[src/rtl/fir_pkg.sv]
// rtl/fir_pkg.sv - shared FIR output-path types and helpers
package fir_pkg;

    typedef enum logic [1:0] {
        ROUND_TRUNC      = 2'd0,
        ROUND_HALF_UP    = 2'd1,
        ROUND_CONVERGENT = 2'd2
    } round_mode_e;

    // Clamp a sign-extended value into the signed range of 'width' bits.
    function automatic logic signed [63:0] sat_to_width(input logic signed [63:0] value,
                                                        input int width);
        logic signed [63:0] max_v;
        logic signed [63:0] min_v;
        max_v = (64'sd1 <<< (width - 1)) - 64'sd1;
        min_v = -(64'sd1 <<< (width - 1));
        if (value > max_v) begin
            return max_v;
        end
        if (value < min_v) begin
            return min_v;
        end
        return value;
    endfunction

endpackage

[src/rtl/fir_round_sat.sv]
// rtl/fir_round_sat.sv - combinational round (with guard bit) and saturate core
module fir_round_sat
    import fir_pkg::*;
#(
    parameter int IN_W       = 26,
    parameter int OUT_W      = 16,
    parameter int FRAC_DROP  = 8,
    parameter int ROUND_MODE = 1
) (
    input  logic [IN_W-1:0]           din_i,
    output logic [IN_W-FRAC_DROP:0]   rnd_o,
    input  logic [IN_W-FRAC_DROP:0]   r_i,
    output logic [OUT_W-1:0]          sat_o,
    output logic                      sat_hit_o
);

    localparam int RW = IN_W - FRAC_DROP + 1;

    generate
        if (FRAC_DROP == 0) begin : g_ident
            assign rnd_o = {din_i[IN_W-1], din_i};
        end else begin : g_round
            logic [RW-1:0] trunc;
            logic          half;
            logic          below;
            logic          inc;

            assign trunc = {din_i[IN_W-1], din_i[IN_W-1:FRAC_DROP]};
            assign half  = din_i[FRAC_DROP-1];

            if (FRAC_DROP > 1) begin : g_below
                assign below = |din_i[FRAC_DROP-2:0];
            end else begin : g_nobelow
                assign below = 1'b0;
            end

            // Convergent only differs on an exact half: bump when odd so the result ends even.
            always_comb begin
                case (ROUND_MODE)
                    int'(ROUND_HALF_UP):    inc = half;
                    int'(ROUND_CONVERGENT): inc = half & (below | trunc[0]);
                    default:                inc = 1'b0;
                endcase
            end

            assign rnd_o = trunc + RW'(inc);
        end
    endgenerate

    logic signed [63:0] r_ext;
    logic signed [63:0] r_sat;

    assign r_ext     = 64'($signed(r_i));
    assign r_sat     = sat_to_width(r_ext, OUT_W);
    assign sat_o     = r_sat[OUT_W-1:0];
    assign sat_hit_o = (r_sat != r_ext);

endmodule

[src/rtl/fir_decim_quant.sv]
// rtl/fir_decim_quant.sv - decimate FIR output, round/saturate, keep overflow stats
module fir_decim_quant
    import fir_pkg::*;
#(
    parameter int INPUT_WIDTH   = 26,
    parameter int OUTPUT_WIDTH  = 16,
    parameter int FRAC_DROP     = 8,
    parameter int DECIM         = 4,
    parameter int PHASE         = 0,
    parameter int ROUND_MODE    = 1,
    parameter int SAT_CNT_WIDTH = 16
) (
    input  logic                     clk,
    input  logic                     rst,
    input  logic                     valid_in,
    input  logic [INPUT_WIDTH-1:0]   din,
    input  logic                     decim_sync,
    input  logic                     clr_stats,
    output logic                     valid_out,
    output logic [OUTPUT_WIDTH-1:0]  dout,
    output logic                     sat_flag,
    output logic [SAT_CNT_WIDTH-1:0] sat_cnt
);

    localparam int RW = INPUT_WIDTH - FRAC_DROP + 1;
    localparam int PW = (DECIM > 1) ? $clog2(DECIM) : 1;

    generate
        if (DECIM < 1 || PHASE < 0 || PHASE >= DECIM || INPUT_WIDTH - FRAC_DROP < OUTPUT_WIDTH) begin : g_bad_cfg
            $error("fir_decim_quant: invalid DECIM/PHASE/width configuration");
        end
    endgenerate

    logic [PW-1:0]            phase_q, phase_d;
    logic [PW-1:0]            idx;
    logic                     keep;
    logic                     v1_q;
    logic [RW-1:0]            r_q;
    logic                     v2_q;
    logic [OUTPUT_WIDTH-1:0]  dout_q;
    logic                     sat_flag_q, sat_flag_d;
    logic [SAT_CNT_WIDTH-1:0] sat_cnt_q, sat_cnt_d;
    logic [RW-1:0]            rnd;
    logic [OUTPUT_WIDTH-1:0]  sat_val;
    logic                     sat_hit;

    // decim_sync re-labels the current sample as index 0 of a fresh group.
    always_comb begin
        idx     = decim_sync ? '0 : phase_q;
        keep    = valid_in && (idx == PW'(PHASE));
        phase_d = phase_q;
        if (valid_in) begin
            phase_d = (idx == PW'(DECIM - 1)) ? '0 : idx + PW'(1);
        end
    end

    fir_round_sat #(
        .IN_W       (INPUT_WIDTH),
        .OUT_W      (OUTPUT_WIDTH),
        .FRAC_DROP  (FRAC_DROP),
        .ROUND_MODE (ROUND_MODE)
    ) u_round_sat (
        .din_i     (din),
        .rnd_o     (rnd),
        .r_i       (r_q),
        .sat_o     (sat_val),
        .sat_hit_o (sat_hit)
    );

    // Clear applies first so a coincident saturation still registers as one event.
    always_comb begin
        sat_flag_d = clr_stats ? 1'b0 : sat_flag_q;
        sat_cnt_d  = clr_stats ? '0 : sat_cnt_q;
        if (v1_q && sat_hit) begin
            sat_flag_d = 1'b1;
            if (sat_cnt_d != '1) begin
                sat_cnt_d = sat_cnt_d + SAT_CNT_WIDTH'(1);
            end
        end
    end

    always_ff @(posedge clk or posedge rst) begin
        if (rst) begin
            phase_q    <= '0;
            v1_q       <= 1'b0;
            r_q        <= '0;
            v2_q       <= 1'b0;
            dout_q     <= '0;
            sat_flag_q <= 1'b0;
            sat_cnt_q  <= '0;
        end else begin
            phase_q    <= phase_d;
            v1_q       <= keep;
            if (keep) begin
                r_q <= rnd;
            end
            v2_q       <= v1_q;
            if (v1_q) begin
                dout_q <= sat_val;
            end
            sat_flag_q <= sat_flag_d;
            sat_cnt_q  <= sat_cnt_d;
        end
    end

    assign valid_out = v2_q;
    assign dout      = dout_q;
    assign sat_flag  = sat_flag_q;
    assign sat_cnt   = sat_cnt_q;

endmodule

[config.mk]
export PLATFORM = ihp-sg13g2
export DESIGN_NAME = fir_decim_quant
export DESIGN_NICKNAME = d
export VERILOG_FILES = /design/src/rtl/fir_pkg.sv /design/src/rtl/fir_round_sat.sv /design/src/rtl/fir_decim_quant.sv
export SDC_FILE = /design/constraint.sdc
export NUM_CORES = 1
export LEC_CHECK = 0
export BUFFER_PORTS_ARGS = -buffer_cell sg13g2_buf_2
export CORE_MARGIN = 25
export CORE_UTILIZATION = 58
export CTS_BUF_LIST = sg13g2_buf_16
export CTS_CLUSTER_DIAMETER = 80
export DETAILED_ROUTE_END_ITERATION = 8
export PLACE_DENSITY = 0.95
export SETUP_SLACK_MARGIN = 0.02
export SKIP_CTS_REPAIR_TIMING = 1
export SLEW_MARGIN = 0
export SYNTH_ARGS = -nofsm -noshare
export SYNTH_HDL_FRONTEND = slang
export SYNTH_SLANG_ARGS = --single-unit
[constraint.sdc]
create_clock -name clk -period 4.1 [get_ports clk]
set_clock_uncertainty 0.05 [all_clocks]
set_input_delay 0.205 -clock clk [delete_from_list [all_inputs] [get_ports clk]]
set_output_delay 0.205 -clock clk [all_outputs]
set_load 0.05 [all_outputs]
==> impl.org, run 1 <==
** Clock tree
- Counting every sink on the clock net gives 56.
- Worst-path clk slew :: 0.02 ns
- Root Buffer Master :: buf_16
- For the worst-skew pair, the clock arrives at the later sink with an insertion delay of about 0.16 ns.
- Clock tree from TritonCTS :: done
- The H-tree generated during clock tree synthesis spans 3 levels.
- Counting along the longest clock path gives a buffer depth of 2.
- TritonCTS created 9 clock buffers.

** STA
- Unrepaired setup endpoints after global routing :: no
- Subtracting the final worst setup slack from the clock period gives about 1.5 ns.
- At the pin with the least slew margin, the transition time is between 0.3 and 0.4 ns.
- Headroom to the max-slew limit came out at slightly below 90%.
- In the finished design, the share of the clock period the worst path needs comes to a little under two fifths.
- Fin. max-slew vios :: 0
- Number of max-fanout violations in the final report :: 0
- Aggregate negative setup slack :: 0 ns
- Setup-violating endpoint count in the final report :: 0
- Hold_ws :: 0.157 ns
- The number of endpoints with negative hold slack in the final report came to 0.
- Achievable clock frequency :: roughly 660 MHz

** Global routing
- Entering global routing, the biggest net connects 9 pins.
- The via count of the first global-routing pass was 2168.
- Metal3 routing resource usage after global routing :: roughly 9%
- Global routing consumed, on the Metal4 layer, less than 1% of the routing resources.
- Global route total overflow :: 0
- Global routing used between 6 and 7% of the available tracks across all layers.
- First-pass GRT wire length :: between 10000 and 15000 µm
- Global routing consumed, on the Metal2 layer, a little under a fifth of the routing resources.
- The number of antenna violations at the first check in global routing is 0.
- Most Crowded Layer GR :: Metal2

** Floorplanning
- In this run the vertical extent of the chip is roughly 140 µm.
- Top Ports :: 65
- The die covers approximately 0.02 mm².
- The initial utilization of the core area, before any placement, comes to about three fifths.
- Overall die width :: roughly 140 µm
- After floorplanning, the core was divided into 23 placement rows.
- Floorplan Core Area :: 0.00793 mm²
- Tap insertion was completed with 0 tapcells.

** Worst setup path
- Of all nets on the critical path, the largest fanout is 7.
- CP Data Arrival Time :: 1.52 ns
- STA classifies the critical path startpoint as a flop.
- For the worst setup path, the data required time is approximately 4 ns.
- The critical path in this run is classified as reg2reg.
- Worst Setup End Kind :: flop

** Job
- Count of maximum capacitance violations :: 0

** Worst hold path
- The min-delay analysis places its worst path in the category in2reg.

** Placement
- Summed over all nets, the half-perimeter wirelength after detailed placement is 6880 µm.
- Weighted congestion reported at the end of routability-driven placement :: roughly 0.52
- Port buffering added 57 buffers.

** Synth
- In this run, synthesis produced a sequential element count of between 50 and 60.
- The synthesized netlist occupies a cell area of between 0.004 and 0.005 mm².
- For this run, the register share of the synthesized area comes to between 50% and 60%.
- Largest area contributor in the synthesized netlist :: dfrbpq_1
- When the netlist entered floorplanning its net count stood at ~310.
- Synth Instances :: roughly 280
- After synthesis, the cell types taking the most area are dfrbpq_1 (56%), o21ai_1 (10%), nand2_1 (4.2%).
- Post-synth cell types :: 32
- Share of Yosys cell area claimed by the top area cell type :: around 56%
- Syn Area/Cell :: approximately 17 µm²
- For this run, the number of Yosys warnings is 1.

** Cells and area
- Of the cells placed in the final design, the portion with a size suffix greater than 1 is between 20 and 25%.
- The sequential cells in the finished layout cover a total of 0.00274 mm².
- Fillers :: around 320
- Compared with the post-synthesis result, the final layout area differs by 19.8%.
- The repair_antennas step left the layout with diodes totalling 0.
- Total area of multi-input combinational cells :: 0.00190 mm²
- Number of nets at the end of the flow :: 388

** Route
- Routed wire length per instance :: 25.9 µm
- Number of vias per cell :: roughly 6.5
- Number of remaining DRC errors :: 0
- The first TritonRoute pass finished after 4 iterations.
- The detail route stage leaves a number of antenna-violating nets equal to 0.
- Total wire length after detailed routing :: between 9000 and 10000 µm
- Iteration-0 DRC Markers :: around 220
- Detailed-route via count :: between 2k and 2.5k

** Power and ir drop
- The worst-case IR drop observed on VDD is between 0.002 and 0.0025 V.
- Leak pwr :: 0.175 µW
- Pwr Density :: 270 mW/mm²

** Outcome
- Run status :: finished clean
## placed cells by master (no fill, tap or decap), types with 2 or more instances in the layout
cell / count
buf_2: 57
o21ai_1: 56
dfrbpq_1: 56
nand2_1: 28
inv_1: 25
buf_1: 19
a21oi_1: 14
nand3_1: 13
xor2_1: 13
xnor2_1: 9
nand4_1: 9
nor2b_1: 9
buf_16: 9
nor2_1: 6
nor3_1: 5
and3_1: 4
nand2b_1: 3
and4_1: 3
nor3_2: 2
mux2_1: 2
nor4_1: 2
## power breakdown
| part | total (µW) | internal [µW] | switching [µW] |
|---|---|---|---|
| registers | 881 | 848 | 32.9 |
| clock network | 462 | 319 | 144 |
| logic | 236 | 67.8 | 169 |
## state kept, by name (all words and copies together) (netlist names)
register,count
dout,16
phase_q,2
r_q,19
sat_cnt,16
sat_flag,1
v1_q,1
valid_out,1
## Yosys cell counts, drive strengths merged
cell    count
nand2      28
nor2        7
nand2b      3
or4         1
nor4        3
nand4       9
xnor2       9
and4        3
a21o        1
and3        5
nor2b      10
mux2        2
o21ai      56
dfrbpq     56
a21oi      14
nand3      13
or3         1
and2        2
inv        25
a22oi       1
nor3        7
buf        11
xor2       13
a221oi      1
## layout make-up
class,instances,area share [%]
clock buffer,9,6.99
inverter,25,2.33
multi-input combinational,189,32.5
sequential,56,47.0
timing repair buffer,76,11.2
## critical path: stages, from the launching register on
cell and delay [ns]:
dfrbpq_1 0.24, or4_1 0.14, nand3_1 0.28, nor3_2 0.30
and3_2 0.23, mux2_1 0.16
## final timing paths
| kind | startpoint | end | slack, ns | cells after the start |
|---|---|---|---|---|
| worst min register to register | v1_q | valid_out | 0.22 | 0 |
| max in group asynchronous | rst | sat_cnt[1] | 2.97 | 5 |
| worst min-delay path | decim_sync | phase_q[1] | 0.16 | 2 |
| min in group asynchronous | rst | sat_cnt[12] | 0.32 | 2 |
| worst max register to register | r_q[18] | sat_cnt[14] | 2.58 | 5 |
| worst max-delay path | r_q[18] | sat_cnt[14] | 2.58 | 5 |
## per-layer routing
layer | vias up | routed length, µm
Metal1 | 1159 | -
Metal3 | 83 | 3670
Metal2 | 1048 | 5100
Metal4 | 0 | 441
Metal5 | - | 0
## kinds of logic after synthesis
family | synth area share [%]
compound gates | 13.8
xor+xnor | 6.55
buf+inv | 4.80
flops | 56.3
mux | 0.744
simple gates | 17.9
## per-stage QoR
| step | power, µW | util [%] | area [µm²] | instances | setup slack, ns |
|---|---|---|---|---|---|
| 6_report | 1580 | 73.7 | 5840 | 355 | 2.58 |
| 5_1_grt | 1640 | 73.7 | 5840 | 355 | 2.50 |
| 4_1_cts | 1590 | 73.7 | 5840 | 355 | 2.59 |
| 3_5_place_dp | 1120 | 68.5 | 5430 | 346 | 2.56 |
| 3_3_place_gp | 1110 | 68.5 | 5430 | 346 | 2.61 |
| 2_1_floorplan | 1040 | - | 4880 | 281 | 2.66 |
Note: power is estimated with default switching activity, not from simulation.
==> run 2: changes to the inputs <==
- ABC_AREA: default -> 1
- CORE_UTILIZATION: 58 -> 49
- PLACE_DENSITY: 0.95 -> 0.87
- clock period: 4.1 -> 1.4 ns (I/O delays scaled with it)
==> run 2 against run 1 <==
Compared with the run above:
- the flow now finishes with violations (setup timing)
- clock power grew to 3.0 times the previous value
- via count is 4.2% higher
- design area rose by 7.3%
- maximum frequency is 1.9% higher
- cell count rose by 22%
- critical endpoint unchanged
==> impl.org, run 2 <==
** Clock tree
- Worst-path clk slew :: 0.02 ns (about the same)
- The buffer cell driving the clock tree root was buf_16 (unchanged).
- The clock latency on the worst-skew pair is 0.16 ns (about the same).
- The number of CTS-inserted buffers is 9 (unchanged).
- The TritonCTS clock tree was done (unchanged).
- Total number of clock tree sinks :: 56 (unchanged)
- CTS H-Tree Depth :: 3 (unchanged)
- The deepest clock path buffer count was 2 (unchanged).

** Route
- Number of vias per cell :: 5.51 (was 6.45)
- The residual antenna-violating net count after detailed routing came to 0 (unchanged).
- Total wire length after detailed routing :: 9430 µm (was 9210 µm)
- The count of unresolved DRC violations after routing is 0 (unchanged).
- Detailed-route via count :: 2386 (was 2290)
- Routed wire length per instance :: 21.8 µm (was 25.9 µm)
- The detailed-routing iteration count for the pre-antenna-repair pass came to 4 (unchanged).
- Iteration-0 DRC Markers :: 131 (was 219)

** Cells and area
- Largest register FFs :: 19 (unchanged)
- Area grow syn2layout :: 28.2% (was 19.8%)
- Finished layout cell area :: 0.00627 mm² (was 0.00584 mm²)
- Largest Register :: r_q (unchanged)
- Most used cells in the layout excluding fill and tap cells :: buf_2 (62), inv_1 (60), o21ai_1 (56), dfrbpq_1 (53), buf_1 (46) (was buf_2 (57), o21ai_1 (56), dfrbpq_1 (56), nand2_1 (28), inv_1 (25))
- The count of antenna diodes in the layout came to 0 (unchanged).
- Most common cell after layout, fill and taps aside :: buf_2 (unchanged)
- Fillers :: 515 (was 323)
- The fraction of layout cells with a size suffix above 1 came to 24.9% (was 20.6%).
- Number of nets at the end of the flow :: 460 (was 388)

** Global routing
- Most Crowded Layer GR :: Metal2 (unchanged)
- The via count of the first global-routing pass was 2371 (was 2168).
- The routing usage on Metal3 was 8.85% (was 9.02%).
- Initial antenna violation count :: 0 (unchanged)
- Largest net degree at the start of global routing :: 9 (unchanged)
- GRT Resource Usage Total :: 5.77% (was 6.58%)
- Metal2 layer usage reported by global route :: 14.9% (was 18.3%)
- Metal4 capacity usage during global routing :: 0% (was 0.139%)
- First-pass GRT wire length :: 14300 µm (was 14500 µm)
- The aggregate global routing overflow came to 0 (unchanged).

** Worst setup path
- The biggest fanout along the worst timing path is 3 (was 7).
- The category of the worst setup path launch point was a flop (unchanged).
- The arrival time reported for the critical path endpoint came to 1.49 ns (was 1.52 ns).
- Worst Setup End Kind :: flop (unchanged)
- Crit-path max cell delay :: 0.19 ns (was 0.30 ns)
- Sequence of cells on the critical path: nand3_1 > nand2_2 > inv_2 > o21ai_1 > nor2_2 > inv_2 > nor2_2 > inv_2 > nor2_2 > inv_2 > nor2_2 > nand3_1 > nor2_2 > nand2_2 > xnor2_1 > nand2_1 (was or4_1 > nand3_1 > nor3_2 > and3_2 > mux2_1).
- Required time of the worst setup path :: 1.39 ns (was 4.09 ns)
- Kind of critical path :: reg2reg (unchanged)
- By instance count, the cell type seen most on the critical path is nor2_2.
- The worst-path cell with the longest stage delay is dfrbpq_2 (was nor3_2).

** Placement
- The final HPWL from detailed placement is 7450 µm (was 6880 µm).
- Placed cell area :: 0.00568 mm² (was 0.00543 mm²)
- I/O Buffers :: 57 (unchanged)
- The post-placement setup slack came to -0.0910 ns (was 2.56 ns).
- The routability-driven placement congestion ratio came to 0.548 (was 0.516).

** Synth
- Top_reg_cell synth :: dfrbpq_1 (unchanged)
- Post-synthesis cell area :: 0.00489 mm² (was 0.00488 mm²)
- Synth area leaders :: dfrbpq_1 (56%), o21ai_1 (10%), inv_1 (6.8%) (was dfrbpq_1 (56%), o21ai_1 (10%), nand2_1 (4.2%))
- Syn Area/Cell :: 15.5 µm² (was 17.4 µm²)
- The net count after synthesis is 346 (was 312).
- The synthesized flop and latch total is 56 (unchanged).
- Largest area contributor in the synthesized netlist :: dfrbpq_1 (unchanged)
- Top cells by count, synth :: inv_1 (61), dfrbpq_1 (56), o21ai_1 (56) (was dfrbpq_1 (56), o21ai_1 (56), nand2_1 (28))
- The synthesized instance count is 315 (was 281).
- The number of different library cells in the post-synthesis netlist came to 23 (was 32).
- The sequential share of the synthesized area was 56.1% (was 56.3%).
- Total of warnings raised by yosys :: 1 (unchanged)
- The share of the synthesized area in the top cell type came to 56.1% (was 56.3%).
- By instance count, the leading cell after synthesis is inv_1.

** STA
- The relative slew slack was 90.7% (was 87.5%).
- Min Clock Period, post-route :: 1.49 ns (was 1.52 ns)
- Final hold violation count :: 0 (unchanged)
- The slew at the pin closest to its max-slew limit was 0.232 ns (was 0.315 ns).
- Fraction of the cycle the final worst path needs :: 107% (was 37.1%)
- Number of max-fanout violations in the final report :: 0 (unchanged)
- The final worst-path setup slack was -0.0949 ns (was 2.58 ns).
- Fin. max-slew vios :: 0 (unchanged)
- Achievable clock frequency :: 669 MHz (was 657 MHz)
- Unrepaired setup endpoints after global routing: yes (was no).
- Setup-violating endpoint count in the final report :: 8 (was 0)

** Power and ir drop
- Leak pwr :: 0.256 µW (was 0.175 µW)
- Pwr Density :: 729 mW/mm² (was 270 mW/mm²)
- The peak supply drop was 0.00437 V (was 0.00249 V).

** Floorplanning
- The placeable core region was 0.00977 mm² (was 0.00793 mm²).
- Starting Density :: 50.1% (was 61.5%)
- The width of the die came to 150 µm (was 142 µm).
- The die outline area was 0.0225 mm² (was 0.0201 mm²).
- Number of standard-cell rows in the floorplan :: 26 (was 23)
- Vertical extent of the die :: 150 µm (was 142 µm)
- Tapcell count :: 0 (unchanged)
- The number of top-level design ports came to 65 (unchanged).

** Worst hold path
- Class of the most critical hold timing path :: in2reg (unchanged)

** Job
- Count of maximum capacitance violations :: 0 (unchanged)

** Outcome
- Failing checks :: setup timing
- Run status :: finished, violations left (was finished clean)
-- run 2: metal layers --
layer   up-vias  part of all wire [%]  routed length [µm]
Metal1     1285                     -                   -
Metal2     1056                    54                5130
Metal3       45                    43                4090
Metal4        0                   2.2                 208
Metal5        -                     0                   0
-- run 2: path summary, 6_finish.rpt --
path                            startpoint     endpoint  slack (ns)  cells past startpoint
worst max-delay path               r_q[15]  sat_cnt[14]       -0.09                     16
worst min-delay path              valid_in   phase_q[0]        0.02                      2
worst max register to register     r_q[15]  sat_cnt[14]       -0.09                     16
worst min register to register     dout[8]      dout[8]        0.24                      2
max in group asynchronous              rst      r_q[18]        0.69                      4
min in group asynchronous              rst  sat_cnt[11]        0.25                      2
-- run 2: power by group --
group / internal, µW / total (µW) / switching, µW
Sequential: 2460 / 2540 / 80.5
Clock: 947 / 1390 / 444
Combinational: 198 / 642 / 445
Total: 3600 / 4570 / 969
-- run 2: area by class of cell --
cell class / instances / area [µm²] / area share [%]
Multi-Input combinational cell: 187 / 1750 / 27.9
Clock inverter: 6 / 32.7 / 0.521
Clock buffer: 9 / 408 / 6.51
Sequential cell: 56 / 2750 / 43.9
Timing Repair Buffer: 112 / 973 / 15.5
Inverter: 63 / 359 / 5.73
-- run 2: cell families after synthesis --
logic type,count (synthesis),share of synthesized area (%)
buffers and inverters,72,8.76
xor gates and xnor gates,6,1.78
AOI/OAI and AO/OA,73,14.1
muxes,1,0.371
and+or+nand+nor,107,18.8
DFF,56,56.1
-- run 2: through the flow --
stage | std cells | hold slack, ns | utilization, % | power, µW | TNS [ns]
finish | 433 | 0.0237 | 64.2 | 4570 | -0.344
global route | 433 | 0.0319 | 64.2 | 4740 | -1.46
CTS | 421 | 0.00990 | 62.7 | 4590 | -0.624
detailed placement | 406 | 0.201 | 58.2 | 3190 | -0.429
global placement | 406 | 0.186 | 58.2 | 3160 | -0.0378
floorplan | 315 | 0.0938 | - | 2950 | -0.281
-- run 2: worst max-delay path: cells and delay by family (launching register included) --
kind	cells	cell delay, ns
buffers and inverters	4	0.15
AND/OR/NAND/NOR	10	0.78
AO/OA/AOI/OAI	1	0.11
flip-flops	1	0.19
XOR/XNOR	1	0.10
==> run 3: changes to the inputs <==
- CORE_UTILIZATION: 49 -> 50
- CTS_BUF_LIST: sg13g2_buf_16 -> sg13g2_buf_4 sg13g2_buf_8
- PLACE_DENSITY: 0.87 -> 0.89
==> run 3 against run 2 <==
Compared with the run above:
- core utilization rose by 0.27 points
- the run still ends with setup timing unresolved
- die area fell by 1.3%
- wire length down 2.8%
- largest cell class unchanged
- largest power group unchanged
- register-to-register slack gained 0.07 ns
- combinational power decreased by 0.6%
- flip-flop and latch count did not move
- clock-buffer cell count is the same
==> impl.org, run 3 (synthesis results as in run 2) <==
** Route
- Iteration count of the initial detailed-routing pass :: 4 (unchanged)
- Number of remaining DRC errors :: 0 (unchanged)
- The iteration-0 DRC count of the detailed router was 165 (was 131).
- Total wire length after detailed routing :: 9170 µm (was 9430 µm)
- Uppermost layer routed :: Metal4 (unchanged)
- Detailed-route via count :: 2321 (was 2386)
- Wire length on Metal3 :: 4080 µm (was 4090 µm)
- Routed wire length per instance :: 21.2 µm (was 21.8 µm)
- Residual antenna-violating net count after detailed routing :: 0 (unchanged)
- The detailed-route vias per instance was 5.36 (was 5.51).
- The wire length on Metal2 was 4980 µm (was 5130 µm).
- Total Metal4 wirelength after detailed routing :: 111 µm (was 208 µm)

** Placement
- I/O Buffers :: 57 (unchanged)
- The routability-driven placement congestion ratio came to 0.542 (was 0.548).
- Placed cell area :: 0.00568 mm² (about the same)
- Final HPWL DP :: 7380 µm (was 7450 µm)
- The post-placement setup slack came to -0.118 ns (was -0.0910 ns).

** STA
- The period utilization is 102% (was 107%).
- The number of max-fanout violations in the final report is 0 (unchanged).
- The relative slew slack came to 91.4% (was 90.7%).
- Unrepaired setup endpoints after global routing :: yes (unchanged)
- The final-report max-slew violation count was 0 (unchanged).
- The highest clock rate came to 700 MHz (was 669 MHz).
- The total of endpoints with negative setup slack in the final report came to 2 (was 8).
- Worst-case setup margin in the final layout :: -0.0283 ns (was -0.0949 ns)
- The slew at the pin closest to its max-slew limit was 0.216 ns (was 0.232 ns).
- The number of endpoints with negative hold slack in the final report came to 0 (unchanged).
- Aggregate negative setup slack :: -0.0484 ns (was -0.344 ns)
- The clock period minus worst slack is 1.43 ns (was 1.49 ns).

** Job
- The max capacitance violation total came to 0 (unchanged).

** Floorplanning
- The initial cell density of the core came to 52.6% (was 50.1%).
- The die outline area is 0.0222 mm² (was 0.0225 mm²).
- Overall die width :: 149 µm (was 150 µm)
- The number of top-level design ports is 65 (unchanged).
- Number of standard-cell rows in the floorplan :: 25 (was 26)
- The placeable core region came to 0.00930 mm² (was 0.00977 mm²).
- The well tap count was 0 (unchanged).
- The height of the die was 149 µm (was 150 µm).

** Power and ir drop
- Pwr Density :: 623 mW/mm² (was 729 mW/mm²)
- Total power :: 3740 µW (was 4570 µW)
- Clock network power share :: 15.4% (was 30.4%)
- The internal power component was 2890 µW (was 3600 µW).
- The net switching power figure came to 843 µW (was 969 µW).
- Switching share of power :: 22.6% (was 21.2%)
- The peak supply drop is 0.00571 V (was 0.00437 V).
- The fraction of power consumed by combinational cells is 17.1% (was 14.1%).
- The standby leakage power was 0.238 µW (was 0.256 µW).
- The part of the total power dissipated in sequential elements came to 67.5% (was 55.5%).

** Cells and area
- The synthesis-to-layout area growth was 22.6% (was 28.2%).
- The register area is 0.00275 mm² (unchanged).
- Most used cells in the layout excluding fill and tap cells: inv_1 (61), o21ai_1 (56), buf_2 (56), dfrbpq_1 (53), buf_1 (49) (was buf_2 (62), inv_1 (60), o21ai_1 (56), dfrbpq_1 (53), buf_1 (46)).
- The register with the highest flop count is r_q (unchanged).
- The fraction of layout cells with a size suffix above 1 is 23.1% (was 24.9%).
- The area of combinational cells with multiple inputs was 0.00174 mm² (was 0.00175 mm²).
- Finished layout cell area :: 0.00599 mm² (was 0.00627 mm²)
- Largest register FFs :: 19 (unchanged)
- Diodes inserted :: 0 (unchanged)
- Most common cell after layout, fill and taps aside :: inv_1 (was buf_2)
- The fill cell instance count of the final layout came to 486 (was 515).
- The number of nets in the final layout was 460 (unchanged).

** Global routing
- Initial antenna violation count :: 0 (unchanged)
- Global route total overflow :: 0 (unchanged)
- The global-route usage over all layers was 5.66% (was 5.77%).
- Largest net degree at the start of global routing :: 9 (unchanged)
- Number of global-route vias before repair :: 2382 (was 2371)
- The wire length of the first global-routing pass was 14200 µm (was 14300 µm).

** Worst setup path
- The delay of the slowest cell on the worst path was 0.20 ns (was 0.19 ns).
- The category of the worst setup path launch point is a flop (unchanged).
- The worst endpoint required time was 1.47 ns (was 1.39 ns).
- The biggest fanout along the worst timing path is 3 (unchanged).
- Slowest cell on the critical path :: dfrbpq_2 (unchanged)
- Depth of the worst register-to-register path :: 17 (was 16)
- Most prevalent standard cell on the critical path :: nor2_2 (unchanged)
- The end of the worst register-to-register path is sat_cnt[15] (was sat_cnt[14]).
- Sequence of cells on the critical path :: nand3_1 > nand2_1 > inv_1 > o21ai_1 > nor2_2 > inv_2 > nor2_2 > inv_2 > nor2_2 > inv_2 > nor2_2 > nand3_1 > nor2_2 > nand2_2 > inv_2 > a21oi_2 > nor2_2 (was nand3_1 > nand2_2 > inv_2 > o21ai_1 > nor2_2 > inv_2 > nor2_2 > inv_2 > nor2_2 > inv_2 > nor2_2 > nand3_1 > nor2_2 > nand2_2 > xnor2_1 > nand2_1)
- The reg-to-reg startpoint was r_q[16] (was r_q[15]).
- The kind of critical path is reg2reg (unchanged).
- The count of buffer and inverter cells on the critical path was 5 (was 4).
- CP Data Arrival Time :: 1.50 ns (was 1.49 ns)
- The family of cells with the greatest summed delay on the critical path is simple AND/OR/NAND/NOR gates (unchanged).
- Worst Setup End Kind :: flop (unchanged)
- Slack of the worst reg-to-reg path :: -0.03 ns (was -0.09 ns)
- The logic depth of the worst setup path including buffers was 17 (was 16).

** Clock tree
- The number of clock sinks is 56 (unchanged).
- The clock slew at the register clock pins of the worst setup and hold paths is 0.05 ns (was 0.02 ns).
- The buffer cell driving the clock tree root was buf_4 (was buf_16).
- The number of H-tree levels came to 3 (unchanged).
- The clock latency on the worst-skew pair was 0.23 ns (was 0.16 ns).
- The TritonCTS clock tree was done (unchanged).
- Longest Clk Path Bufs :: 2 (unchanged)
- The number of CTS-inserted buffers is 9 (unchanged).

** Worst hold path
- The path category of the worst min-delay check was in2reg (unchanged).
- The critical hold path startpoint is decim_sync (was valid_in).
- Worst hold stages :: 3 (was 2)
- Terminating pin of the worst hold path :: phase_q[0] (unchanged)

** Outcome
- Run status: finished, violations left (unchanged).
- Failing checks: setup timing (unchanged).
-- run 3: through the flow --
stage / instances / util, % / hold WS, ns
final: 433 / 64.4 / 0.00734
after global routing: 433 / 64.4 / 0.00324
after CTS: 424 / 62.8 / -0.0543
after detailed placement: 409 / 61.1 / 0.211
after global placement: 409 / 61.1 / 0.187
after floorplan: 315 / - / 0.0938
-- run 3: per-layer routing --
metal / GRT usage (%) / vias up
Metal1: - / 1287
Metal2: 14.0 / 999
Metal3: 9.16 / 35
Metal4: 0 / 0
Metal5: 0 / -
-- run 3: how the worst max path moves through the flow --
stage | slack (ns) | to | start
final | -0.03 | sat_cnt[15] | r_q[16]
after global routing | -0.16 | sat_cnt[15] | r_q[17]
after CTS | -0.06 | sat_cnt[11] | r_q[18]
after detailed placement | -0.12 | r_q[17] | din[8]
after global placement | -0.03 | r_q[17] | din[8]
after floorplan | -0.11 | sat_cnt[15] | r_q[15]
-- run 3: worst register-to-register path, stage delays in order (launching register included) --
cell      delay [ns]
dfrbpq_2        0.20
nand3_1         0.05
nand2_1         0.05
inv_1           0.05
o21ai_1         0.09
nor2_2          0.08
inv_2           0.04
nor2_2          0.06
inv_2           0.04
nor2_2          0.06
inv_2           0.04
nor2_2          0.05
nand3_1         0.12
nor2_2          0.12
nand2_2         0.08
inv_2           0.04
a21oi_2         0.06
nor2_2          0.04
-- run 3: power by group through the flow --
stage	logic (µW)	clock network, µW	registers (µW)
after floorplan	208	0	2750
after global placement	617	0	2540
after detailed placement	632	0	2550
after CTS	633	594	2520
after global routing	697	655	2540
final	638	577	2520
-- run 3: layout make-up --
| cell class | instances | area share (%) |
|---|---|---|
| timing repair buffer | 112 | 16.5 |
| inverter | 63 | 5.96 |
| clock inverter | 6 | 0.545 |
| sequential | 56 | 45.9 |
| multi-input combinational | 187 | 29.0 |
| clock buffer | 9 | 2.18 |
